The PDK used here is IHP SG13G2 with a modified .lib file: the timing, capacitance and power values were changed, while the .lef, .gds and wire RC files are unchanged. All results below are for the modified .lib, and differ from what the original PDK gives.

$ cat src/rtl/foo_gb_pkg.sv
// foo_gb_pkg
// Shared bus geometry, region base addresses and in-region offsets for the
// ghostbus target of the foo hierarchy.
// Optional feature macro: GHOSTBUS_RAM_EN (RAM arrays present when defined).
package foo_gb_pkg;

    localparam int GB_AW = 12;
    localparam int GB_DW = 32;

    // Region bases; the region is selected by address bits [11:9]
    localparam logic [GB_AW-1:0] BASE_FOO       = 12'h000;
    localparam logic [GB_AW-1:0] BASE_BAR_0     = 12'h200;
    localparam logic [GB_AW-1:0] BASE_BAZ_BAR_1 = 12'h400;
    localparam logic [GB_AW-1:0] BASE_BAZ_BAR_0 = 12'h600;

    // Offsets inside a region (address bits [8:0])
    localparam logic [8:0] ADDR_HA_REG     = 9'h000;
    localparam logic [8:0] ADDR_HA_REG_TWO = 9'h001;
    localparam logic [8:0] ADDR_FOO_CNT    = 9'h001;
    localparam logic [8:0] BASE_FOO_RAM    = 9'h040;
    localparam logic [8:0] BASE_BAR_RAM    = 9'h100;
    localparam int         SIZE_BAR_RAM    = 'h040;

    function automatic logic region_hit(input logic [GB_AW-1:0] addr,
                                        input logic [GB_AW-1:0] base);
        return addr[11:9] == base[11:9];
    endfunction

endpackage

$ cat src/rtl/foo_bar_regs.sv
// foo_bar_regs
// One bar register block: ha_reg (GW bits), ha_reg_two (DW bits) and,
// when GHOSTBUS_RAM_EN is defined, a 64-word RAM at offset 0x100.
// Read data is combinational and forced to zero when the block is not
// selected so the parent can OR all blocks together.
// Ports:
//   clk, rst_n   clock, async active-low reset
//   i_sel        this block's region is addressed
//   i_addr       in-region word offset
//   i_we         write strobe
//   i_wdata      write data
//   o_rdata      read data (zero when unselected)
module foo_bar_regs
    import foo_gb_pkg::*;
#(
    parameter int GW = 8,
    parameter int DW = 32
) (
    input  logic          clk,
    input  logic          rst_n,
    input  logic          i_sel,
    input  logic [8:0]    i_addr,
    input  logic          i_we,
    input  logic [DW-1:0] i_wdata,
    output logic [DW-1:0] o_rdata
);

    logic [GW-1:0] r_ha_reg;
    logic [DW-1:0] r_ha_reg_two;

    logic w_hit_ha;
    logic w_hit_two;

    assign w_hit_ha  = i_sel && (i_addr == ADDR_HA_REG);
    assign w_hit_two = i_sel && (i_addr == ADDR_HA_REG_TWO);

`ifdef GHOSTBUS_RAM_EN
    logic [DW-1:0] r_ram [SIZE_BAR_RAM] = '{default: '0};
    logic          w_hit_ram;

    assign w_hit_ram = i_sel && (i_addr[8:6] == BASE_BAR_RAM[8:6]);
`endif

    // RAM writes share the reset-qualified block so a write that coincides
    // with reset is dropped; the RAM itself is never cleared.
    always_ff @(posedge clk or negedge rst_n) begin
        if (!rst_n) begin
            r_ha_reg     <= '0;
            r_ha_reg_two <= '0;
        end else if (i_we) begin
            if (w_hit_ha)
                r_ha_reg <= i_wdata[GW-1:0];
            if (w_hit_two)
                r_ha_reg_two <= i_wdata;
`ifdef GHOSTBUS_RAM_EN
            if (w_hit_ram)
                r_ram[i_addr[5:0]] <= i_wdata;
`endif
        end
    end

    always_comb begin
        o_rdata = '0;
        if (w_hit_ha)
            o_rdata[GW-1:0] = r_ha_reg;
        else if (w_hit_two)
            o_rdata = r_ha_reg_two;
`ifdef GHOSTBUS_RAM_EN
        else if (w_hit_ram)
            o_rdata = r_ram[i_addr[5:0]];
`endif
    end

endmodule

$ cat src/rtl/foo_gb_regmap.sv
// foo_gb_regmap
// Ghostbus target for the foo hierarchy. Decodes a 12-bit word address into
// the foo local region (ha_reg, free-running counter, RAM) and three bar
// blocks, and returns registered read data one cycle after the address.
// Optional feature macro: GHOSTBUS_RAM_EN (foo RAM and bar RAMs present).
// Ports:
//   clk, rst_n   clock, async active-low reset
//   gb_addr      word address
//   gb_dout      write data from host
//   gb_we        write strobe
//   gb_din       registered read data to host
module foo_gb_regmap
    import foo_gb_pkg::*;
#(
    parameter int AW = 24,
    parameter int DW = 32,
    parameter int GW = 8,
    parameter int RD = 8
) (
    input  logic             clk,
    input  logic             rst_n,
    input  logic [GB_AW-1:0] gb_addr,
    input  logic [DW-1:0]    gb_dout,
    output logic [DW-1:0]    gb_din,
    input  logic             gb_we
);

    logic [8:0]    w_off;
    logic          w_sel_foo;
    logic          w_sel_bar_0;
    logic          w_sel_baz_bar_1;
    logic          w_sel_baz_bar_0;
    logic          w_hit_ha;
    logic          w_hit_cnt;

    logic [GW-1:0] r_ha_reg;
    logic [AW-1:0] r_cnt;

    logic [DW-1:0] w_foo_rdata;
    logic [DW-1:0] w_bar_0_rdata;
    logic [DW-1:0] w_baz_bar_1_rdata;
    logic [DW-1:0] w_baz_bar_0_rdata;

    assign w_off           = gb_addr[8:0];
    assign w_sel_foo       = region_hit(gb_addr, BASE_FOO);
    assign w_sel_bar_0     = region_hit(gb_addr, BASE_BAR_0);
    assign w_sel_baz_bar_1 = region_hit(gb_addr, BASE_BAZ_BAR_1);
    assign w_sel_baz_bar_0 = region_hit(gb_addr, BASE_BAZ_BAR_0);

    assign w_hit_ha  = w_sel_foo && (w_off == ADDR_HA_REG);
    assign w_hit_cnt = w_sel_foo && (w_off == ADDR_FOO_CNT);

`ifdef GHOSTBUS_RAM_EN
    localparam int RIW = (RD > 1) ? $clog2(RD) : 1;

    logic [DW-1:0]  r_ram [RD] = '{default: '0};
    logic           w_hit_ram;
    logic [RIW-1:0] w_ram_idx;

    // Offsets 0x040..0x07F belong to the RAM window; only the first RD
    // words are backed, the rest read 0 and ignore writes.
    assign w_hit_ram = w_sel_foo && (w_off[8:6] == BASE_FOO_RAM[8:6])
                       && (int'(w_off[5:0]) < RD);
    assign w_ram_idx = w_off[RIW-1:0];
`endif

    always_ff @(posedge clk or negedge rst_n) begin
        if (!rst_n) begin
            r_ha_reg <= '0;
            r_cnt    <= '0;
        end else begin
            r_cnt <= r_cnt + AW'(1);
            if (gb_we && w_hit_ha)
                r_ha_reg <= gb_dout[GW-1:0];
`ifdef GHOSTBUS_RAM_EN
            if (gb_we && w_hit_ram)
                r_ram[w_ram_idx] <= gb_dout;
`endif
        end
    end

    always_comb begin
        w_foo_rdata = '0;
        if (w_hit_ha)
            w_foo_rdata[GW-1:0] = r_ha_reg;
        else if (w_hit_cnt)
            w_foo_rdata[AW-1:0] = r_cnt;
`ifdef GHOSTBUS_RAM_EN
        else if (w_hit_ram)
            w_foo_rdata = r_ram[w_ram_idx];
`endif
    end

    foo_bar_regs #(.GW(GW), .DW(DW)) u_bar_0 (
        .clk     (clk),
        .rst_n   (rst_n),
        .i_sel   (w_sel_bar_0),
        .i_addr  (w_off),
        .i_we    (gb_we),
        .i_wdata (gb_dout),
        .o_rdata (w_bar_0_rdata)
    );

    foo_bar_regs #(.GW(GW), .DW(DW)) u_baz_bar_1 (
        .clk     (clk),
        .rst_n   (rst_n),
        .i_sel   (w_sel_baz_bar_1),
        .i_addr  (w_off),
        .i_we    (gb_we),
        .i_wdata (gb_dout),
        .o_rdata (w_baz_bar_1_rdata)
    );

    foo_bar_regs #(.GW(GW), .DW(DW)) u_baz_bar_0 (
        .clk     (clk),
        .rst_n   (rst_n),
        .i_sel   (w_sel_baz_bar_0),
        .i_addr  (w_off),
        .i_we    (gb_we),
        .i_wdata (gb_dout),
        .o_rdata (w_baz_bar_0_rdata)
    );

    // Region selects are mutually exclusive and unselected sources drive
    // zero, so an OR is a sufficient mux. Counter reads return the pre-edge
    // value because r_cnt and gb_din update on the same edge.
    always_ff @(posedge clk or negedge rst_n) begin
        if (!rst_n)
            gb_din <= '0;
        else
            gb_din <= w_foo_rdata | w_bar_0_rdata | w_baz_bar_1_rdata
                      | w_baz_bar_0_rdata;
    end

endmodule

$ cat config.mk
export PLATFORM = ihp-sg13g2
export DESIGN_NAME = foo_gb_regmap
export DESIGN_NICKNAME = d
export VERILOG_FILES = /design/src/rtl/foo_gb_pkg.sv /design/src/rtl/foo_bar_regs.sv /design/src/rtl/foo_gb_regmap.sv
export SDC_FILE = /design/constraint.sdc
export NUM_CORES = 1
export LEC_CHECK = 0
export ABC_AREA = 1
export BUFFER_PORTS_ARGS = -buffer_cell sg13g2_buf_2
export CORE_MARGIN = 22
export CORE_UTILIZATION = 50
export CTS_BUF_LIST = sg13g2_buf_4 sg13g2_buf_8
export DETAILED_ROUTE_END_ITERATION = 10
export GPL_TIMING_DRIVEN = 0
export HOLD_SLACK_MARGIN = 0.15
export LIB_FILES = /design/modified/sg13g2_stdcell_typ_1p20V_25C.lib
export PLACE_DENSITY = 0.68
export SYNTH_ARGS = -nofsm -noshare
export SYNTH_HDL_FRONTEND = slang
export SYNTH_HIERARCHICAL = 1
export SYNTH_SLANG_ARGS = --single-unit
$ cat constraint.sdc
create_clock -name clk -period 3.1 [get_ports clk]
set_input_delay 0.93 -clock clk [delete_from_list [all_inputs] [get_ports clk]]
set_output_delay 0.93 -clock clk [all_outputs]
set_load 0.02 [all_outputs]
$ cat ihp-sg13g2_excerpts/config.mk
# Some lines of ihp-sg13g2/config.mk
# A value set with ?= is a default, which the design's own settings replace.
export DONT_USE_CELLS += \
sg13g2_lgcp_1 \
sg13g2_sighold \
sg13g2_slgcp_1 \
sg13g2_dfrbp_2
export IO_PLACER_V ?= Metal2
export IO_PLACER_H ?= Metal3
export MIN_ROUTING_LAYER    ?= Metal2
export MAX_ROUTING_LAYER    ?= Metal5
$ cat ihp-sg13g2_excerpts/tech.lef
# Some lines of ihp-sg13g2/lef/sg13g2_tech.lef
LAYER Metal1
  TYPE ROUTING ;
  DIRECTION HORIZONTAL ;
  PITCH 0.42 ;
  WIDTH 0.16 ;
END Metal1
LAYER Metal2
  TYPE ROUTING ;
  DIRECTION VERTICAL ;
  PITCH 0.48 ;
  WIDTH 0.20 ;
END Metal2
LAYER Metal3
  TYPE ROUTING ;
  DIRECTION HORIZONTAL ;
  PITCH 0.42 ;
  WIDTH 0.20 ;
END Metal3
LAYER Metal4
  TYPE ROUTING ;
  DIRECTION VERTICAL ;
  PITCH 0.48 ;
  WIDTH 0.20 ;
END Metal4
LAYER Metal5
  TYPE ROUTING ;
  DIRECTION HORIZONTAL ;
  PITCH 0.42 ;
  WIDTH 0.20 ;
END Metal5
# Some lines of ihp-sg13g2/lef/sg13g2_stdcell.lef
SITE CoreSite
  CLASS CORE ;
  SIZE 0.48 BY 3.78 ;
END CoreSite
$ cat ihp-sg13g2_excerpts/setRC.tcl
# Some lines of ihp-sg13g2/setRC.tcl
# kohm/um and pF/um, for estimates until the routed wires are extracted.
set_layer_rc -layer Metal2 -resistance 2.53519E-03 -capacitance 1.69121E-04
set_layer_rc -layer Metal3 -resistance 1.54329E-03 -capacitance 1.82832E-04
set_layer_rc -layer Metal4 -resistance 6.31424E-04 -capacitance 1.66454E-04
set_layer_rc -layer Metal5 -resistance 6.84051E-04 -capacitance 8.57431E-05
set_wire_rc -signal -resistance 2.07259E-03 -capacitance 1.73072E-04
set_wire_rc -clock -resistance 2.48603E-03 -capacitance 1.44812E-04
$ cat ihp-sg13g2_excerpts/modified/cells.lib
/* modified .lib: these are not the original PDK's values */
/* Excerpt of the modified library that the flow read. Cells: for some kinds of gate, the type with
   the most total area after synthesis (run 1). Some cells of the worst setup path after synthesis
   (run 1) are included. Some of that path's arcs have their delay table, with only the index points
   near the path's slews and loads. The other tables are samples, cut to their first index points.
   Other cells, attributes and tables are omitted. */
/* /design/modified/sg13g2_stdcell_typ_1p20V_25C.lib (modified) */
library (sg13g2_stdcell_typ_1p20V_25C) {
  delay_model : table_lookup;
  capacitive_load_unit (1,pf);
  leakage_power_unit : "1pW";
  time_unit : "1ns";
  voltage_unit : "1V";
  input_threshold_pct_fall : 50;
  input_threshold_pct_rise : 50;
  nom_voltage : 1.2;
  output_threshold_pct_fall : 50;
  output_threshold_pct_rise : 50;
  slew_lower_threshold_pct_fall : 20;
  slew_lower_threshold_pct_rise : 20;
  slew_upper_threshold_pct_fall : 80;
  slew_upper_threshold_pct_rise : 80;
  power_lut_template (POWER_7x7ds1) {
    variable_1 : input_transition_time;
    variable_2 : total_output_net_capacitance;
  }
  lu_table_template (TIMING_DELAY_7x7ds1) {
    variable_1 : input_net_transition;
    variable_2 : total_output_net_capacitance;
  }
  power_lut_template (passive_POWER_7x1ds1) {
    variable_1 : input_transition_time;
  }
  cell (sg13g2_a21oi_1) {
    area : 9.072;
    cell_leakage_power : 64.1071;
    pin (Y) {
      direction : "output";
      function : "!((A1*A2)+B1)";
      timing () {
        related_pin : "A1";
        timing_sense : negative_unate;
        timing_type : combinational;
        cell_rise (TIMING_DELAY_7x7ds1) {
          index_1 ("0.0186, 0.0966");
          index_2 ("0.001, 0.0234");
          values ( \
            "0.0567613, 0.216231", \
            "0.0879038, 0.255506" \
          );
        }
      }
    }
    pin (A1) {
      direction : "input";
      capacitance : 0.00286322;
    }
    pin (A2) {
      direction : "input";
      capacitance : 0.00289702;
    }
    pin (B1) {
      direction : "input";
      capacitance : 0.00273438;
    }
  }
  cell (sg13g2_and2_1) {
    area : 9.072;
    cell_leakage_power : 85.3182;
    pin (X) {
      direction : "output";
      function : "(A*B)";
      timing () {
        related_pin : "A";
        timing_sense : positive_unate;
        timing_type : combinational;
        cell_rise (TIMING_DELAY_7x7ds1) {
          index_1 ("0.0186, 0.0966");
          index_2 ("0.001, 0.0234");
          values ( \
            "0.0775681, 0.158046", \
            "0.11523, 0.196847" \
          );
        }
      }
    }
    pin (A) {
      direction : "input";
      capacitance : 0.00302565;
    }
    pin (B) {
      direction : "input";
      capacitance : 0.00301798;
    }
  }
  cell (sg13g2_buf_1) {
    area : 7.2576;
    cell_leakage_power : 78.3251;
    pin (X) {
      direction : "output";
      function : "A";
    }
    pin (A) {
      direction : "input";
      capacitance : 0.00210495;
    }
  }
  cell (sg13g2_buf_4) {
    area : 14.5152;
    pin (X) {
      direction : "output";
      function : "A";
      timing () {
        related_pin : "A";
        timing_sense : positive_unate;
        timing_type : combinational;
        cell_rise (TIMING_DELAY_7x7ds1) {
          index_1 ("0.0186, 0.0966, 0.174, 0.3294");
          index_2 ("0.001, 0.0936");
          values ( \
            "0.0666109, 0.137684", \
            "0.105808, 0.177993", \
            "0.133545, 0.208054", \
            "0.174855, 0.254408" \
          );
        }
      }
    }
    pin (A) {
      direction : "input";
      capacitance : 0.003443;
    }
  }
  cell (sg13g2_dfrbpq_1) {
    area : 48.9888;
    cell_leakage_power : 336.941;
    pin (Q) {
      direction : "output";
      function : "IQ";
      timing () {
        related_pin : "CLK";
        timing_sense : non_unate;
        timing_type : rising_edge;
        cell_rise (TIMING_DELAY_7x7ds1) {
          index_1 ("0.0186, 0.0966, 0.174");
          index_2 ("0.001, 0.0234, 0.039");
          values ( \
            "0.134428, 0.190538, 0.22779", \
            "0.166739, 0.223344, 0.260695", \
            "0.188815, 0.245315, 0.282657" \
          );
        }
      }
    }
    pin (CLK) {
      direction : "input";
      capacitance : 0.00285277;
      internal_power () {
        rise_power (passive_POWER_7x1ds1) {
          index_1 ("0.0186, 0.0966");
          values ( \
            "0.0156865, 0.0151379" \
          );
        }
      }
    }
    pin (D) {
      direction : "input";
      capacitance : 0.00146221;
    }
    pin (RESET_B) {
      direction : "input";
      capacitance : 0.00523926;
    }
    ff (IQ,IQN) {
      clear : "RESET_B'";
      clocked_on : "CLK";
      next_state : "D";
    }
  }
  cell (sg13g2_inv_1) {
    area : 5.4432;
    cell_leakage_power : 32.1316;
    pin (Y) {
      direction : "output";
      function : "!(A)";
      timing () {
        related_pin : "A";
        timing_sense : negative_unate;
        timing_type : combinational;
        cell_fall (TIMING_DELAY_7x7ds1) {
          index_1 ("0.0186, 0.0966");
          index_2 ("0.001, 0.0234, 0.039");
          values ( \
            "0.027042, 0.0981216, 0.144987", \
            "0.0539705, 0.160276, 0.211456" \
          );
        }
      }
    }
    pin (A) {
      direction : "input";
      capacitance : 0.00335492;
    }
  }
  cell (sg13g2_mux2_1) {
    area : 18.144;
    cell_leakage_power : 140.413;
    pin (X) {
      direction : "output";
      function : "(!S*A0)+(S*A1)";
      timing () {
        related_pin : "A0";
        timing_sense : positive_unate;
        timing_type : combinational;
        cell_rise (TIMING_DELAY_7x7ds1) {
          index_1 ("0.0186, 0.0966");
          index_2 ("0.001, 0.0234, 0.039");
          values ( \
            "0.100314, 0.189982, 0.246345", \
            "0.145406, 0.235497, 0.291982" \
          );
        }
      }
    }
    pin (A0) {
      direction : "input";
      capacitance : 0.00339227;
    }
    pin (A1) {
      direction : "input";
      capacitance : 0.00351922;
    }
    pin (S) {
      direction : "input";
      capacitance : 0.00616138;
    }
  }
  cell (sg13g2_nand2_1) {
    area : 7.2576;
    cell_leakage_power : 53.6221;
    pin (Y) {
      direction : "output";
      function : "!(A*B)";
      internal_power () {
        related_pin : "B";
        rise_power (POWER_7x7ds1) {
          index_1 ("0.0186, 0.0966");
          index_2 ("0.001, 0.0234, 0.039");
          values ( \
            "0.00251278, 0.00270283, 0.00267104", \
            "0.00231626, 0.00252747, 0.00253417" \
          );
        }
      }
    }
    pin (A) {
      direction : "input";
      capacitance : 0.0031168;
    }
    pin (B) {
      direction : "input";
      capacitance : 0.00321637;
    }
  }
  cell (sg13g2_nand3_1) {
    area : 9.072;
    pin (Y) {
      direction : "output";
      function : "!(A*B*C)";
      timing () {
        related_pin : "C";
        timing_sense : negative_unate;
        timing_type : combinational;
        cell_rise (TIMING_DELAY_7x7ds1) {
          index_1 ("0.0186, 0.0966");
          index_2 ("0.001, 0.0234, 0.039");
          values ( \
            "0.0320143, 0.097812, 0.14223", \
            "0.0629887, 0.142384, 0.187726" \
          );
        }
      }
    }
    pin (A) {
      direction : "input";
      capacitance : 0.00311015;
    }
    pin (B) {
      direction : "input";
      capacitance : 0.00325025;
    }
    pin (C) {
      direction : "input";
      capacitance : 0.0032175;
    }
  }
  cell (sg13g2_nand3b_1) {
    area : 12.7008;
    pin (Y) {
      direction : "output";
      function : "!(!A_N*B*C)";
      timing () {
        related_pin : "C";
        timing_sense : negative_unate;
        timing_type : combinational;
        cell_fall (TIMING_DELAY_7x7ds1) {
          index_1 ("0.0186, 0.0966, 0.174");
          index_2 ("0.001, 0.0234");
          values ( \
            "0.0614394, 0.200237", \
            "0.0869261, 0.23149", \
            "0.103969, 0.258089" \
          );
        }
      }
    }
    pin (A_N) {
      direction : "input";
      capacitance : 0.00240036;
    }
    pin (B) {
      direction : "input";
      capacitance : 0.00321094;
    }
    pin (C) {
      direction : "input";
      capacitance : 0.00322903;
    }
  }
  cell (sg13g2_nor2b_1) {
    area : 9.072;
    cell_leakage_power : 58.6161;
    pin (Y) {
      direction : "output";
      function : "!(A+!B_N)";
      internal_power () {
        related_pin : "B_N";
        rise_power (POWER_7x7ds1) {
          index_1 ("0.0186, 0.0966, 0.174");
          index_2 ("0.001, 0.0234, 0.039");
          values ( \
            "0.00536998, 0.00557584, 0.00556114", \
            "0.00524736, 0.00551086, 0.00562616", \
            "0.00520632, 0.00544833, 0.00545674" \
          );
        }
      }
    }
    pin (A) {
      direction : "input";
      capacitance : 0.00344971;
    }
    pin (B_N) {
      direction : "input";
      capacitance : 0.0026738;
    }
  }
  cell (sg13g2_nor3_1) {
    area : 9.072;
    pin (Y) {
      direction : "output";
      function : "!(A+B+C)";
      timing () {
        related_pin : "B";
        timing_sense : negative_unate;
        timing_type : combinational;
        cell_fall (TIMING_DELAY_7x7ds1) {
          index_1 ("0.0186, 0.0966");
          index_2 ("0.001, 0.0234, 0.039");
          values ( \
            "0.0352947, 0.0990858, 0.142103", \
            "0.0716341, 0.159205, 0.205396" \
          );
        }
      }
    }
    pin (A) {
      direction : "input";
      capacitance : 0.00355296;
    }
    pin (B) {
      direction : "input";
      capacitance : 0.00356627;
    }
    pin (C) {
      direction : "input";
      capacitance : 0.00342054;
    }
  }
  cell (sg13g2_o21ai_1) {
    area : 9.072;
    cell_leakage_power : 96.2464;
    pin (Y) {
      direction : "output";
      function : "!((A1+A2)*B1)";
      timing () {
        related_pin : "A2";
        timing_sense : negative_unate;
        timing_type : combinational;
        cell_rise (TIMING_DELAY_7x7ds1) {
          index_1 ("0.0186, 0.0966, 0.174");
          index_2 ("0.001, 0.0234");
          values ( \
            "0.0543899, 0.201219", \
            "0.0817446, 0.234353", \
            "0.100944, 0.266719" \
          );
        }
      }
    }
    pin (A1) {
      direction : "input";
      capacitance : 0.00458531;
    }
    pin (A2) {
      direction : "input";
      capacitance : 0.00454322;
    }
    pin (B1) {
      direction : "input";
      capacitance : 0.0043651;
    }
  }
  cell (sg13g2_or3_1) {
    area : 12.7008;
    cell_leakage_power : 82.9076;
    pin (X) {
      direction : "output";
      function : "(A+B+C)";
      timing () {
        related_pin : "A";
        timing_sense : positive_unate;
        timing_type : combinational;
        cell_rise (TIMING_DELAY_7x7ds1) {
          index_1 ("0.0186, 0.0966, 0.174");
          index_2 ("0.001, 0.0234");
          values ( \
            "0.0471262, 0.0965038", \
            "0.0769727, 0.126638", \
            "0.0972645, 0.147727" \
          );
        }
      }
    }
    pin (A) {
      direction : "input";
      capacitance : 0.00350221;
    }
    pin (B) {
      direction : "input";
      capacitance : 0.0034123;
    }
    pin (C) {
      direction : "input";
      capacitance : 0.00324416;
    }
  }
  cell (sg13g2_xnor2_1) {
    area : 14.5152;
    cell_leakage_power : 103.227;
    pin (Y) {
      direction : "output";
      function : "!(A^B)";
      timing () {
        related_pin : "A";
        timing_sense : non_unate;
        timing_type : combinational;
        cell_rise (TIMING_DELAY_7x7ds1) {
          index_1 ("0.0186, 0.0966");
          index_2 ("0.001, 0.0234");
          values ( \
            "0.0391652, 0.134219", \
            "0.0589952, 0.15738" \
          );
        }
      }
    }
    pin (A) {
      direction : "input";
      capacitance : 0.00601532;
    }
    pin (B) {
      direction : "input";
      capacitance : 0.00544449;
    }
  }
}
The following results are with the modified .lib, not the original.
After elaboration in Yosys (flattened, before gate mapping)
Cells that the tools add are included.
{"block": "totals", "in_bits": 47, "regBits": 184, "elab_cells": 46}
{"block": "classes", "n_addsub": 1, "muxes": 12, "eq_ne": 4, "bitwise": 3, "reduce_logical": 17}
{"op": "$mux 24", "n": 4}
{"op": "$mux 32", "n": 3}
{"op": "$or 32x32->32", "n": 2}
{"op": "$mux 8", "n": 4}
{"op": "$or 24x32->32", "n": 1}
{"op": "$add 24x1->24 const B", "n": 1}
{"op": "$mux 16", "n": 1}
{"op": "$reduce_and 2->1", "n": 6}
{"op": "$eq 9x1->1 const B", "n": 1}
{"op": "$logic_and 1x1->1", "n": 9}
{"op": "$logic_not 9->1", "n": 1}
{"op": "$eq 3x2->1 const B", "n": 2}
{"op": "$eq 3x1->1 const B", "n": 1}
{"op": "$logic_not 3->1", "n": 1}

Longest topological paths before layout
Gate-level depths: netlist (run 1).
{"block": "depth", "word_depth": 7, "ltp_mapped": 9}

Modules after synthesis
The synthesis (run 1) kept the hierarchy.
{"mod": "foo_bar_regs", "area_each_um2": 3739.5, "n_inst": 3, "cells_per_inst": 249, "seq_area_each_um2": 1959.6}
{"mod": "foo_gb_regmap", "area_each_um2": 4862.6, "n_inst": 1, "cells_per_inst": 242, "seq_area_each_um2": 3135.3}

Worst setup path before layout (run 1)
No wires, ideal clock.
{"block": "synth_path", "path_kind": "input -> register", "startpoint": "input gb_addr[10]", "endpoint": "register gb_din[0]", "path_buffers": 1, "cell_stages": 9, "arrival_time_ns": 1.895, "t_required_ns": 2.997, "setup_slack_ns": 1.102, "cell_sequence": "inv_1 nor3_1 nand3b_1 nor2_2 buf_4 nand2_2 o21ai_1 nor3_1 nand3_1"}
{"item": "start: declaration", "line_no": "foo_gb_regmap.sv:22", "rtl": "input logic [GB_AW-1:0] gb_addr,"}
{"item": "$eq 3x2->1 (*)", "line_no": "foo_gb_pkg.sv:26", "rtl": "return addr[11:9] == base[11:9];"}
{"item": "named net w_sel_baz_bar_1", "line_no": "foo_gb_regmap.sv:31", "rtl": "logic w_sel_baz_bar_1;"}
{"item": "$logic_and 1x1->1", "line_no": "foo_bar_regs.sv:35", "rtl": "assign w_hit_two = i_sel && (i_addr == ADDR_HA_REG_TWO);"}
{"item": "$mux 32", "line_no": "foo_bar_regs.sv:66", "rtl": "else if (w_hit_two)"}
{"item": "$mux 8 (*)", "line_no": "foo_bar_regs.sv:64", "rtl": "if (w_hit_ha)"}
{"item": "named net w_baz_bar_1_rdata[0]", "line_no": "foo_gb_regmap.sv:41", "rtl": "logic [DW-1:0] w_baz_bar_1_rdata;"}
{"item": "$or 32x32->32 (*)", "line_no": "foo_gb_regmap.sv:131", "rtl": "gb_din <= w_foo_rdata | w_bar_0_rdata | w_baz_bar_1_rdata"}
{"item": "$or 32x32->32 (*)", "line_no": "foo_gb_regmap.sv:132", "rtl": "| w_baz_bar_0_rdata;"}
{"item": "end signal: assignment", "line_no": "foo_gb_regmap.sv:131"}
{"item": "end: declaration", "line_no": "foo_gb_regmap.sv:24", "rtl": "output logic [DW-1:0] gb_din,"}
The timed path passes the listed nets; every way through them passes the cells marked *.
A chain may end at the register's enable or synchronous reset.

Worst setup path in the final report (run 1)
{"block": "layout_path", "startpoint": "input gb_addr[9]", "endpoint": "register gb_din[3]"}
{"block": "layout_between", "elab_chain_len": 7}
{"item": "$eq 3x1->1 (*)", "line_no": "foo_gb_pkg.sv:26"}
{"item": "named net w_sel_bar_0", "line_no": "foo_gb_regmap.sv:30", "rtl": "logic w_sel_bar_0;"}
{"item": "$logic_and 1x1->1", "line_no": "foo_bar_regs.sv:35"}
{"item": "$mux 32", "line_no": "foo_bar_regs.sv:66"}
{"item": "$mux 8 (*)", "line_no": "foo_bar_regs.sv:64"}
{"item": "named net w_bar_0_rdata[3]", "line_no": "foo_gb_regmap.sv:40", "rtl": "logic [DW-1:0] w_bar_0_rdata;"}
{"item": "$or 24x32->32 (*)", "line_no": "foo_gb_regmap.sv:131"}
{"item": "$or 32x32->32 (*)", "line_no": "foo_gb_regmap.sv:131"}
{"item": "$or 32x32->32 (*)", "line_no": "foo_gb_regmap.sv:132"}
Marks and branches as above.

Use of the excerpt's cells after synthesis (run 1)
{"lib_cell": "dfrbpq_1", "n": 184, "total_area_um2": 9013.9}
{"lib_cell": "nand2_1", "n": 301, "total_area_um2": 2184.5}
{"lib_cell": "nor2b_1", "n": 76, "total_area_um2": 689.5}
{"lib_cell": "buf_1", "n": 53, "total_area_um2": 384.7}
{"lib_cell": "nand3_1", "n": 37, "total_area_um2": 335.7}
{"lib_cell": "inv_1", "n": 57, "total_area_um2": 310.3}
{"lib_cell": "xnor2_1", "n": 18, "total_area_um2": 261.3}
{"lib_cell": "nor3_1", "n": 27, "total_area_um2": 244.9}
{"lib_cell": "o21ai_1", "n": 25, "total_area_um2": 226.8}
{"lib_cell": "or3_1", "n": 14, "total_area_um2": 177.8}
{"lib_cell": "mux2_1", "n": 8, "total_area_um2": 145.2}
{"lib_cell": "buf_4", "n": 7, "total_area_um2": 101.6}
{"lib_cell": "nand3b_1", "n": 7, "total_area_um2": 88.9}
{"lib_cell": "a21oi_1", "n": 1, "total_area_um2": 9.1}
{"lib_cell": "and2_1", "n": 1, "total_area_um2": 9.1}
{"lib_cell": "types not in the excerpt (11)", "n": 173, "total_area_um2": 1897.9}
{"lib_cell": "all cells", "n": 989, "total_area_um2": 16081.0}

Cell delays on the worst setup path before layout (run 1)
No wires, ideal clock.
{"block": "synth_launch", "path_kind": "input -> register", "port_arrival_ns": 0.9300}
{"lib_cell": "inv_1", "pins": "A to Y", "edges": "rise to fall", "input_slew_ns": 0.0000, "output_load_pF": 0.0033, "cell_delay_ns": 0.0271}
{"lib_cell": "nor3_1", "pins": "C to Y", "edges": "fall to rise", "input_slew_ns": 0.0185, "output_load_pF": 0.0067, "cell_delay_ns": 0.1369}
{"lib_cell": "nand3b_1", "pins": "C to Y", "edges": "rise to fall", "input_slew_ns": 0.1574, "output_load_pF": 0.0102, "cell_delay_ns": 0.1625}
{"lib_cell": "nor2_2", "pins": "A to Y", "edges": "fall to rise", "input_slew_ns": 0.1202, "output_load_pF": 0.0161, "cell_delay_ns": 0.1534}
{"lib_cell": "buf_4", "pins": "A to X", "edges": "rise to rise", "input_slew_ns": 0.1184, "output_load_pF": 0.0348, "cell_delay_ns": 0.1402}
{"lib_cell": "nand2_2", "pins": "A to Y", "edges": "rise to fall", "input_slew_ns": 0.0513, "output_load_pF": 0.0343, "cell_delay_ns": 0.1184}
{"lib_cell": "o21ai_1", "pins": "A2 to Y", "edges": "fall to rise", "input_slew_ns": 0.1310, "output_load_pF": 0.0036, "cell_delay_ns": 0.1083}
{"lib_cell": "nor3_1", "pins": "B to Y", "edges": "rise to fall", "input_slew_ns": 0.0821, "output_load_pF": 0.0031, "cell_delay_ns": 0.0726}
{"lib_cell": "nand3_1", "pins": "C to Y", "edges": "fall to rise", "input_slew_ns": 0.0485, "output_load_pF": 0.0014, "cell_delay_ns": 0.0453}
{"block": "synth_path_end", "arrival_time_ns": 1.8947, "t_required_ns": 2.9969, "setup_slack_ns": 1.1021}

The following results are with the modified .lib, not the original.
==> results.toml, run 1 <==
[logic_synthesis]
netlist_top_cells_area = "dfrbpq_1 56%, nand2_1 14%, nand4_1 8.1%"
synth_top_area_share_pct = 56.05
yosysTopAreaCell = "dfrbpq_1"
ys_ff_latch = 184
synthesis.area_sq_um = 16080
seq_area_frac_synth_pct = 56.05
ys_types = 26
yosys_warnings = 6
synth.avg_cell_area_sq_um = 16.26
synthesis.nets = 1036
synth_ff_type = "dfrbpq_1"
syn_inst = 989

[finish]
fin_area_sq_um = 18660
nFillCells = 1721
syn_to_final_growth_pct = 16.01
fin_cells = 1216
drive_above_1_share_pct = 12.91
fin_nets = 1257
multi_input_area_sq_um = 6216
seqCellArea_sq_um = 9014
diodes = 0

[sta]
min_period_ns = 2.449
maxSlewViolCount = 0
fin_crit_sh_pct = 79.00
drv_fanout = 1
rsz0062_at_grt = "false"
setup_viol = 0
hold_viol = 0
fmax_mhz = 408.3
worst_pin_slew_ns = 0.5187
tns_ns = 0
finClkSkew_ns = 0.007589
maxSlewHeadroom_pct = 79.31

[floorplan]
io_pins = 79
std_cell_rows = 47
die_y_um = 223.3
die_x_um = 223.3
tapCellCount = 0
die_area_sq_um = 49880
initial_core_util_pct = 50.56
core-area_sq_um = 31810

[placement]
dp_cells = 1159
dpl-instance-area_sq_um = 17460
hpwl_um = 26800
port-buffer-count = 78
gp_congestion = 0.4995

[clock_network]
cts_tree = "done"
clkTransAtPathRegs_ns = 0.03
htreeDepth = 5
ctsResizeCount = 0
hold_buffers = 0
cts_sinks = 184
post-cts-setup-buffer-count = 0
clock_latency_ns = 0.29
cts_buffers = 49
cts_buffer_depth = 3
cts_root_buf = "buf_8"

[power_and_ir_drop]
switchingPower_mw = 0.7881
power.share.switching_pct = 11.05
max-vdd-ir-drop_uv = 10890
cell_internal_pwr_mw = 6.343
clkPwrFrac_pct = 33.5
power_density_nw_per_um2 = 382.2
seqPwrFrac_pct = 64.1
finalPower_mw = 7.131
combPwrFrac_pct = 2.4
p_leak_nw = 431.6

[status]
violations = "fanout limit"
run_status = "complete, but fails checks"

[route]
drc = 0
final_antenna_net_count = 0
dr.pass1.iters = 5
wl_per_cell_um = 28.67
vias = 7628
drt-total-wl_um = 34860
viasPerCell = 6.273
drt_iter0_markers = 500

[critical_path]
reg2reg_depth = 8
cp_slowest_stage_delay_ns = 0.24
cp_data_arrival_time_ns = 2.62
critPathCaptureType = "register"
crit_path_start_kind = "input pin"
cp.required_ns = 3.27
crit_slowest_cell = "nand2_2"
path_cells = "buf_2 > inv_1 > nor3_1 > nand3b_1 > nor2_2 > buf_4 > buf_1 > nand2_2 > o21ai_1 > nor3_1 > nand3_1"
critPathMostFrequentCell = "nor3_1"
criticalPathCategory = "input pin to register"
r2r_setup_slack_ns = 1.57
crit_fanout = 8

[worst_hold_path]
min_path_type = "register to register"
min_path_cells = 1

[global_routing]
grt-ovfl-total = 0
grt_pass1_vias = 7791
grt_pass1_wl_um = 54050
grt_max_degree = 17
grtUsageTotal_pct = 9.325
antenna_found_initial = 0

[flow_run]
cap_violations = 0
-- layout by cell type (no fill, tap or decap), drive strengths merged --
cell / n
nand2: 308
buf: 285
dfrbpq: 184
nand4: 120
nor2b: 76
inv: 65
nand3: 37
nor3: 27
o21ai: 25
xnor2: 18
or3: 14
or4: 14
nor2: 14
mux2: 8
nand3b: 7
or2: 6
xor2: 3
nor4: 2
nand2b: 1
and2: 1
a21oi: 1
-- Yosys cell counts (5+ instances only) --
library cell  count
nand4_1         120
inv_1            57
buf_4             7
or4_1             9
nor2b_1          76
nand3b_1          7
nor2_1            9
mux2_1            8
or3_1            14
buf_2             6
nand3_1          37
nor3_1           27
or2_1             6
dfrbpq_1        184
or4_2             5
nor2_2            5
nand2_2           7
nand2_1         301
buf_1            53
xnor2_1          18
o21ai_1          25
-- stage by stage --
stage | hold slack [ns] | worst slack (ns) | util (%)
5_1_grt | 0.2392 | 0.5015 | 58.65
6_report | 0.2287 | 0.6509 | 58.65
3_3_place_gp | 0.2240 | -0.2081 | 52.78
3_5_place_dp | 0.2239 | 0.3107 | 54.88
2_1_floorplan | 0.2143 | 1.102 | -
4_1_cts | 0.2299 | 0.6151 | 58.65
-- power groups by stage --
| stage | Clock [mW] | Sequential, mW | Combinational (mW) |
|---|---|---|---|
| 4_1_cts | 2.40 | 4.57 | 0.167 |
| 3_5_place_dp | 0 | 4.61 | 0.166 |
| 3_3_place_gp | 0 | 4.63 | 0.142 |
| 2_1_floorplan | 0 | 4.61 | 0.0460 |
| 5_1_grt | 2.51 | 4.57 | 0.181 |
| 6_report | 2.39 | 4.57 | 0.168 |
-- final timing paths --
check | startpoint | to
min in group asynchronous | rst_n | r_cnt[11]
setup reg to reg | r_cnt[0] | r_cnt[20]
max in group asynchronous | rst_n | u_bar_0/r_ha_reg_two[2]
setup / recovery | gb_addr[9] | gb_din[3]
hold reg to reg | r_cnt[23] | r_cnt[23]
hold / removal | r_cnt[23] | r_cnt[23]
-- routing by layer --
metal / routed length (um) / global-route usage (%)
Metal3: 15030 / 14.14
Metal5: 0 / 0
Metal4: 1399 / 0.4722
Metal2: 18440 / 23.83
-- cells by family (layout without fill, tap and decap cells) --
kind of cell           count (synthesis)  count (layout)  share of synthesized area (%)
AO/OA/AOI/OAI                         26              26                          1.467
XOR/XNOR                              21              21                          1.896
buffers and inverters                123             350                          5.292
flip-flops                           184             184                          56.05
multiplexers                           8               8                         0.9026
AND/OR/NAND/NOR                      627             627                          34.39
-- layout make-up --
cell class	count	share of cell area (%)
multi-input cells	682	33.32
clock buffers	49	6.195
clock inverters	8	0.2334
flip-flops and latches	184	48.32
repair buffers	170	7.372
inverters	57	1.663
plain buffers	66	2.898
-- critical path, delay by kind of cell --
kind | cells | cell delay, ns
and+or+nand+nor | 6 | 1.05
buffers and inverters | 4 | 0.45
AOI/OAI and AO/OA | 1 | 0.20
No activity file was read; power rests on OpenSTA's default activity.
==> run 2: changes to the inputs <==
--- a/config.mk
+++ b/config.mk
@@ -14,7 +14,7 @@
 export GPL_TIMING_DRIVEN = 0
 export HOLD_SLACK_MARGIN = 0.15
 export LIB_FILES = /design/modified/sg13g2_stdcell_typ_1p20V_25C.lib
-export PLACE_DENSITY = 0.68
+export PLACE_DENSITY = 0.71
 export SYNTH_ARGS = -nofsm -noshare
 export SYNTH_HDL_FRONTEND = slang
 export SYNTH_HIERARCHICAL = 1
==> constraint.sdc (replaced) <==
create_clock -name clk -period 2.1 [get_ports clk]
set_input_delay 0.63 -clock clk [delete_from_list [all_inputs] [get_ports clk]]
set_output_delay 0.63 -clock clk [all_outputs]
set_load 0.02 [all_outputs]
The following results are with the modified .lib, not the original.
==> run 2 against run 1 <==
  * The flow still finishes with violations (fanout limit)
  * Die area unchanged
  * Sequential cell count unchanged
  * Routed wire length grew 0.19%
  * Sequential power is 48% higher
  * Clock skew down 0.0030 ns
  * Design area rose by 0.62%
  * Utilization up 0.37 points
  * Count of clock-buffer cells in the layout is the same
  * Via count is 2.8% higher
  * Power increased by 48%
  * Non-clock buffer count up 12
  * Combinational power increased by 48%
  * Largest cell class unchanged
==> results.toml, run 2 (synthesis results as in run 1) <==
[floorplan]
die_x_um = 223.3
core-area_sq_um = 31810
io_pins = 79
die_y_um = 223.3
std_cell_rows = 47
tapCellCount = 0
initial_core_util_pct = 50.56
die_area_sq_um = 49880

[flow_run]
cap_violations = 0

[finish]
drive_above_1_share_pct = 13.27
syn_to_final_growth_pct = 16.73
nFillCells = 1695
diodes = 0
final_cell_mix = "301 x nand2_1, 184 x dfrbpq_1, 152 x buf_1"
fin_area_sq_um = 18770
fin_nets = 1269
layout_commonest_cell = "nand2_1"

[sta]
fmax_mhz = 498.3
setup_viol = 0
hold_viol = 0
drv_fanout = 1
maxSlewHeadroom_pct = 87.72
min_period_ns = 2.007
fin_ws_ns = 0.09321
rsz0062_at_grt = "false"
worst_pin_slew_ns = 0.3079
maxSlewViolCount = 0
fin_crit_sh_pct = 95.56
finClkSkew_ns = 0.004603

[status]
violations = "fanout limit"
run_status = "complete, but fails checks"

[route]
top_layer = "Metal4"
drt-total-wl_um = 34930
vias = 7845
drc = 0
drt_iter0_markers = 453
metal4WireLength_um = 1660
viasPerCell = 6.388
wl_per_cell_um = 28.44
dr.pass1.iters = 5
final_antenna_net_count = 0
routedLengthmetal2_um = 18480
wl_metal3_um = 14780

[clock_network]
hold_buffers = 0
cts_buffer_depth = 3
cts_buffers = 49
htreeDepth = 5
clock_latency_ns = 0.28
clkTransAtPathRegs_ns = 0.02
cts_sinks = 184
cts_tree = "done"
cts_root_buf = "buf_8"

[global_routing]
grt-ovfl-total = 0
antenna_found_initial = 0
grt_pass1_wl_um = 53340
grt_max_degree = 17
grt_pass1_vias = 7737
grtUsageTotal_pct = 9.254

[placement]
gp_congestion = 0.4999
dp_worst_setup_slack_ns = -0.3011
hpwl_um = 26670
dpl-instance-area_sq_um = 17460
port-buffer-count = 78

[critical_path]
criticalPathCategory = "input pin to register"
cp_data_arrival_time_ns = 2.18
critPathCaptureType = "register"
cp_slowest_stage_delay_ns = 0.21
crit_path_start_kind = "input pin"
crit_fanout = 8
path_cells = "buf_2 > inv_1 > nor3_1 > nand3b_1 > nor2_2 > buf_4 > buf_1 > nand2_2 > buf_4 > o21ai_1 > nor3_1 > nand3_1"
crit_slowest_cell = "nand3b_1"
cp.required_ns = 2.27

[worst_hold_path]
min_path_type = "register to register"

[power_and_ir_drop]
max-vdd-ir-drop_uv = 8421
power_density_nw_per_um2 = 561.3
p_leak_nw = 431.6
==> run 2: layout make-up <==
cell class	count	area, sq um	area share, %
flip-flops and latches	184	9014	48.02
repair buffers	182	1488	7.926
clock buffers	49	1156	6.157
inverters	57	310.3	1.653
multi-input cells	682	6220	33.13
plain buffers	66	540.7	2.880
clock inverters	8	43.55	0.2320
==> run 2: report_power, final <==
part,internal (mW),switching [mW]
registers,6.75,0.00346
logic,0.0857,0.163
clock network,2.53,1.01
==> run 2: routing by layer <==
metal | track usage, % | vias up
Metal5 | 0 | -
Metal4 | 0.2536 | 0
Metal3 | 13.93 | 271
Metal2 | 24.00 | 3633
Metal1 | - | 3941
==> run 2: worst paths after layout <==
| path | startpoint | end | slack [ns] | depth (start not counted) |
|---|---|---|---|---|
| worst max register to register | r_cnt[0] | r_cnt[20] | 0.63 | 8 |
| min in group asynchronous | rst_n | r_ha_reg[3] | 0.80 | 3 |
| max in group asynchronous | rst_n | u_baz_bar_0/r_ha_reg_two[9] | 0.72 | 5 |
| worst min-delay path | r_cnt[23] | r_cnt[23] | 0.23 | 1 |
| worst max-delay path | gb_addr[9] | gb_din[4] | 0.09 | 12 |
| worst min register to register | r_cnt[23] | r_cnt[23] | 0.23 | 1 |
==> run 2: worst max-delay path: cells and delay by family <==
family / cells / cell delay (ns)
AO/OA/AOI/OAI: 1 / 0.15
buffers and inverters: 5 / 0.55
AND/OR/NAND/NOR: 6 / 0.85
==> run 2: stage by stage <==
stage                     setup TNS (ns)  utilization (%)  power (mW)  hold slack (ns)  instances
final                                  0            59.02       10.54           0.2325       1228
after floorplan                        0                -       6.878           0.2143        989
after global routing                   0            59.02       10.73           0.2454       1228
after detailed placement          -9.734            54.90       7.051           0.2279       1160
after CTS                              0            58.76       10.55           0.2341       1220
after global placement           -150.91            52.78       7.045           0.2245       1067
==> run 2: repair_timing <==
action / CTS / global route
setup endpoints to repair: 2 / 28
setup buffers: 3 / 8
pin swaps: 1 / 4
gates resized for setup: 0 / 1
==> run 3: changes to the inputs <==
--- a/config.mk
+++ b/config.mk
@@ -7,14 +7,16 @@
 export LEC_CHECK = 0
 export ABC_AREA = 1
 export BUFFER_PORTS_ARGS = -buffer_cell sg13g2_buf_2
+export CELL_PAD_IN_SITES_DETAIL_PLACEMENT = 1
+export CELL_PAD_IN_SITES_GLOBAL_PLACEMENT = 1
 export CORE_MARGIN = 22
-export CORE_UTILIZATION = 50
+export CORE_UTILIZATION = 44
 export CTS_BUF_LIST = sg13g2_buf_4 sg13g2_buf_8
 export DETAILED_ROUTE_END_ITERATION = 10
 export GPL_TIMING_DRIVEN = 0
 export HOLD_SLACK_MARGIN = 0.15
 export LIB_FILES = /design/modified/sg13g2_stdcell_typ_1p20V_25C.lib
-export PLACE_DENSITY = 0.71
+export PLACE_DENSITY = 0.76
 export SYNTH_ARGS = -nofsm -noshare
 export SYNTH_HDL_FRONTEND = slang
 export SYNTH_HIERARCHICAL = 1
The following results are with the modified .lib, not the original.
==> run 3 against run 2 <==
  * Final cell count up 0.33%
  * Register-to-register slack got worse by 0.03 ns
  * Critical path type unchanged
  * Clock power about the same
  * The flow still finishes with violations (fanout limit)
  * Maximum frequency is 1.4% higher
  * Combinational power up 4%
  * Count of clock-buffer cells in the layout stayed put
  * Highest routed layer unchanged
  * Global-route usage is 0.081 points higher
  * Sequential power about the same
  * Largest power group unchanged
==> results.toml, run 3 (synthesis results as in run 1) <==
[placement]
port-buffer-count = 78
gp_congestion = 0.4933
hpwl_um = 29390
dp_cells = 1161

[clock_network]
cts_tree = "done"
cts_sinks = 184
htreeDepth = 5
clock_latency_ns = 0.28
clkTransAtPathRegs_ns = 0.03
cts_buffer_depth = 3
hold_buffers = 0
cts_root_buf = "buf_8"
cts_buffers = 49

[power_and_ir_drop]
power.share.switching_pct = 11.20
combPwrFrac_pct = 2.4
max-vdd-ir-drop_uv = 15250
power_density_nw_per_um2 = 560.5
clkPwrFrac_pct = 33.6
p_leak_nw = 493.2
finalPower_mw = 10.55
seqPwrFrac_pct = 64.0
switchingPower_mw = 1.181
cell_internal_pwr_mw = 9.364

[floorplan]
die_x_um = 235.2
io_pins = 79
std_cell_rows = 50
core-area_sq_um = 36110
initial_core_util_pct = 44.54
die_y_um = 235.2
tapCellCount = 0
die_area_sq_um = 55310

[global_routing]
antenna_found_initial = 0
grt_pass1_wl_um = 58520
grtUsageTotal_pct = 9.335
grt_pass1_vias = 8179
grt_max_degree = 17
grt-ovfl-total = 0

[route]
drc = 0
vias = 7775
wl_metal3_um = 16280
wl_per_cell_um = 31.19
dr.pass1.iters = 4
metal4WireLength_um = 1583
top_layer = "Metal4"
drt-total-wl_um = 38430
viasPerCell = 6.311
final_antenna_net_count = 0
drt_iter0_markers = 414
routedLengthmetal2_um = 20570

[critical_path]
cp_slowest_stage_delay_ns = 0.22
startpoint = "gb_addr[10]"
cp_data_arrival_time_ns = 2.16
crit_slowest_cell = "nand3b_1"
critPathCaptureType = "register"
r2r_setup_slack_ns = 0.60
path_cells = "buf_2 > inv_1 > nor3_1 > nand3b_1 > nor2_2 > buf_4 > buf_1 > buf_4 > buf_1 > nand4_1 > nand2_1"
cp.required_ns = 2.28
criticalPathCategory = "input pin to register"
critPathTopFamily = "buffers and inverters"
crit_buf_inv = 6
crit_path_start_kind = "input pin"
reg2reg_from = "r_cnt[0]"
crit_fanout = 8

[finish]
layout_commonest_cell = "nand2_1"
fin_cells = 1232
fin_nets = 1273
final_cell_mix = "301 x nand2_1, 184 x dfrbpq_1, 152 x buf_1"
nFillCells = 2438
diodes = 0
drive_above_1_share_pct = 13.64
syn_to_final_growth_pct = 17.00

[status]
violations = "fanout limit"
run_status = "complete, but fails checks"

[sta]
timing.hold.ws_ns = 0.2313
hold_viol = 0
fin_crit_sh_pct = 94.25
worst_pin_slew_ns = 0.3065
fmax_mhz = 505.2
maxSlewHeadroom_pct = 87.77
min_period_ns = 1.979
finClkSkew_ns = 0.006773
drv_fanout = 1
setup_viol = 0
maxSlewViolCount = 0

[worst_hold_path]
min_path_type = "register to register"
min_from = "r_cnt[23]"

[flow_run]
cap_violations = 0
-- run 3: cell types whose count changed in the layout (fill, tap and decap cells not counted), sizes merged --
cell / previous run / this run
buf: 297 / 301
-- run 3: cell type report --
class	instances	area [sq um]	area share (%)
sequential	184	9014	47.91
timing repair buffer	186	1524	8.100
inverter	57	310.3	1.649
clock inverter	8	43.55	0.2314
buffer	66	540.7	2.874
clock buffer	49	1156	6.143
multi-input combinational	682	6227	33.10
-- run 3: worst register-to-register path: cells and delay by family, from the launching register on --
family                    cells  stage delay (ns)
xor gates and xnor gates      1             0.06
DFF                           1             0.20
and+or+nand+nor               7             1.14
-- run 3: stage by stage --
step / setup slack (ns) / TNS [ns] / instance area (sq um) / utilization, %
final: 0.1207 / 0 / 18820 / 52.11
after global routing: -0.002318 / -0.002393 / 18820 / 52.11
after CTS: 0.003294 / 0 / 18730 / 51.88
after detailed placement: -0.4194 / -13.14 / 17470 / 48.39
after global placement: -0.9363 / -159.07 / 16790 / 46.50
after floorplan: 0.4021 / 0 / 16080 / -
-- run 3: final timing paths --
check | endpoint | depth (start not counted)
worst max register to register | r_cnt[20] | 8
worst min-delay path | r_cnt[23] | 1
worst max-delay path | u_baz_bar_1/r_ha_reg_two[24] | 11
worst min register to register | r_cnt[23] | 1
min in group asynchronous | u_baz_bar_1/r_ha_reg[7] | 3
max in group asynchronous | gb_din[20] | 6
-- run 3: power by group through the flow --
stage / clock network (mW) / logic (mW) / registers (mW)
floorplan: 0 / 0.0679 / 6.81
global placement: 0 / 0.215 / 6.84
detailed placement: 0 / 0.256 / 6.81
CTS: 3.56 / 0.257 / 6.75
global route: 3.71 / 0.279 / 6.75
finish: 3.54 / 0.258 / 6.75
-- run 3: routing by layer --
layer / vias to the layer above / global-route usage [%]
Metal1: 3937 / -
Metal2: 3653 / 24.08
Metal3: 185 / 14.05
Metal4: 0 / 0.3832
Metal5: - / 0
-- run 3: repair_timing --
item	CTS	global route
setup buffers	5	9
resized for setup	1	2
pin swaps	2	4
endpoints found under the setup margin	19	38
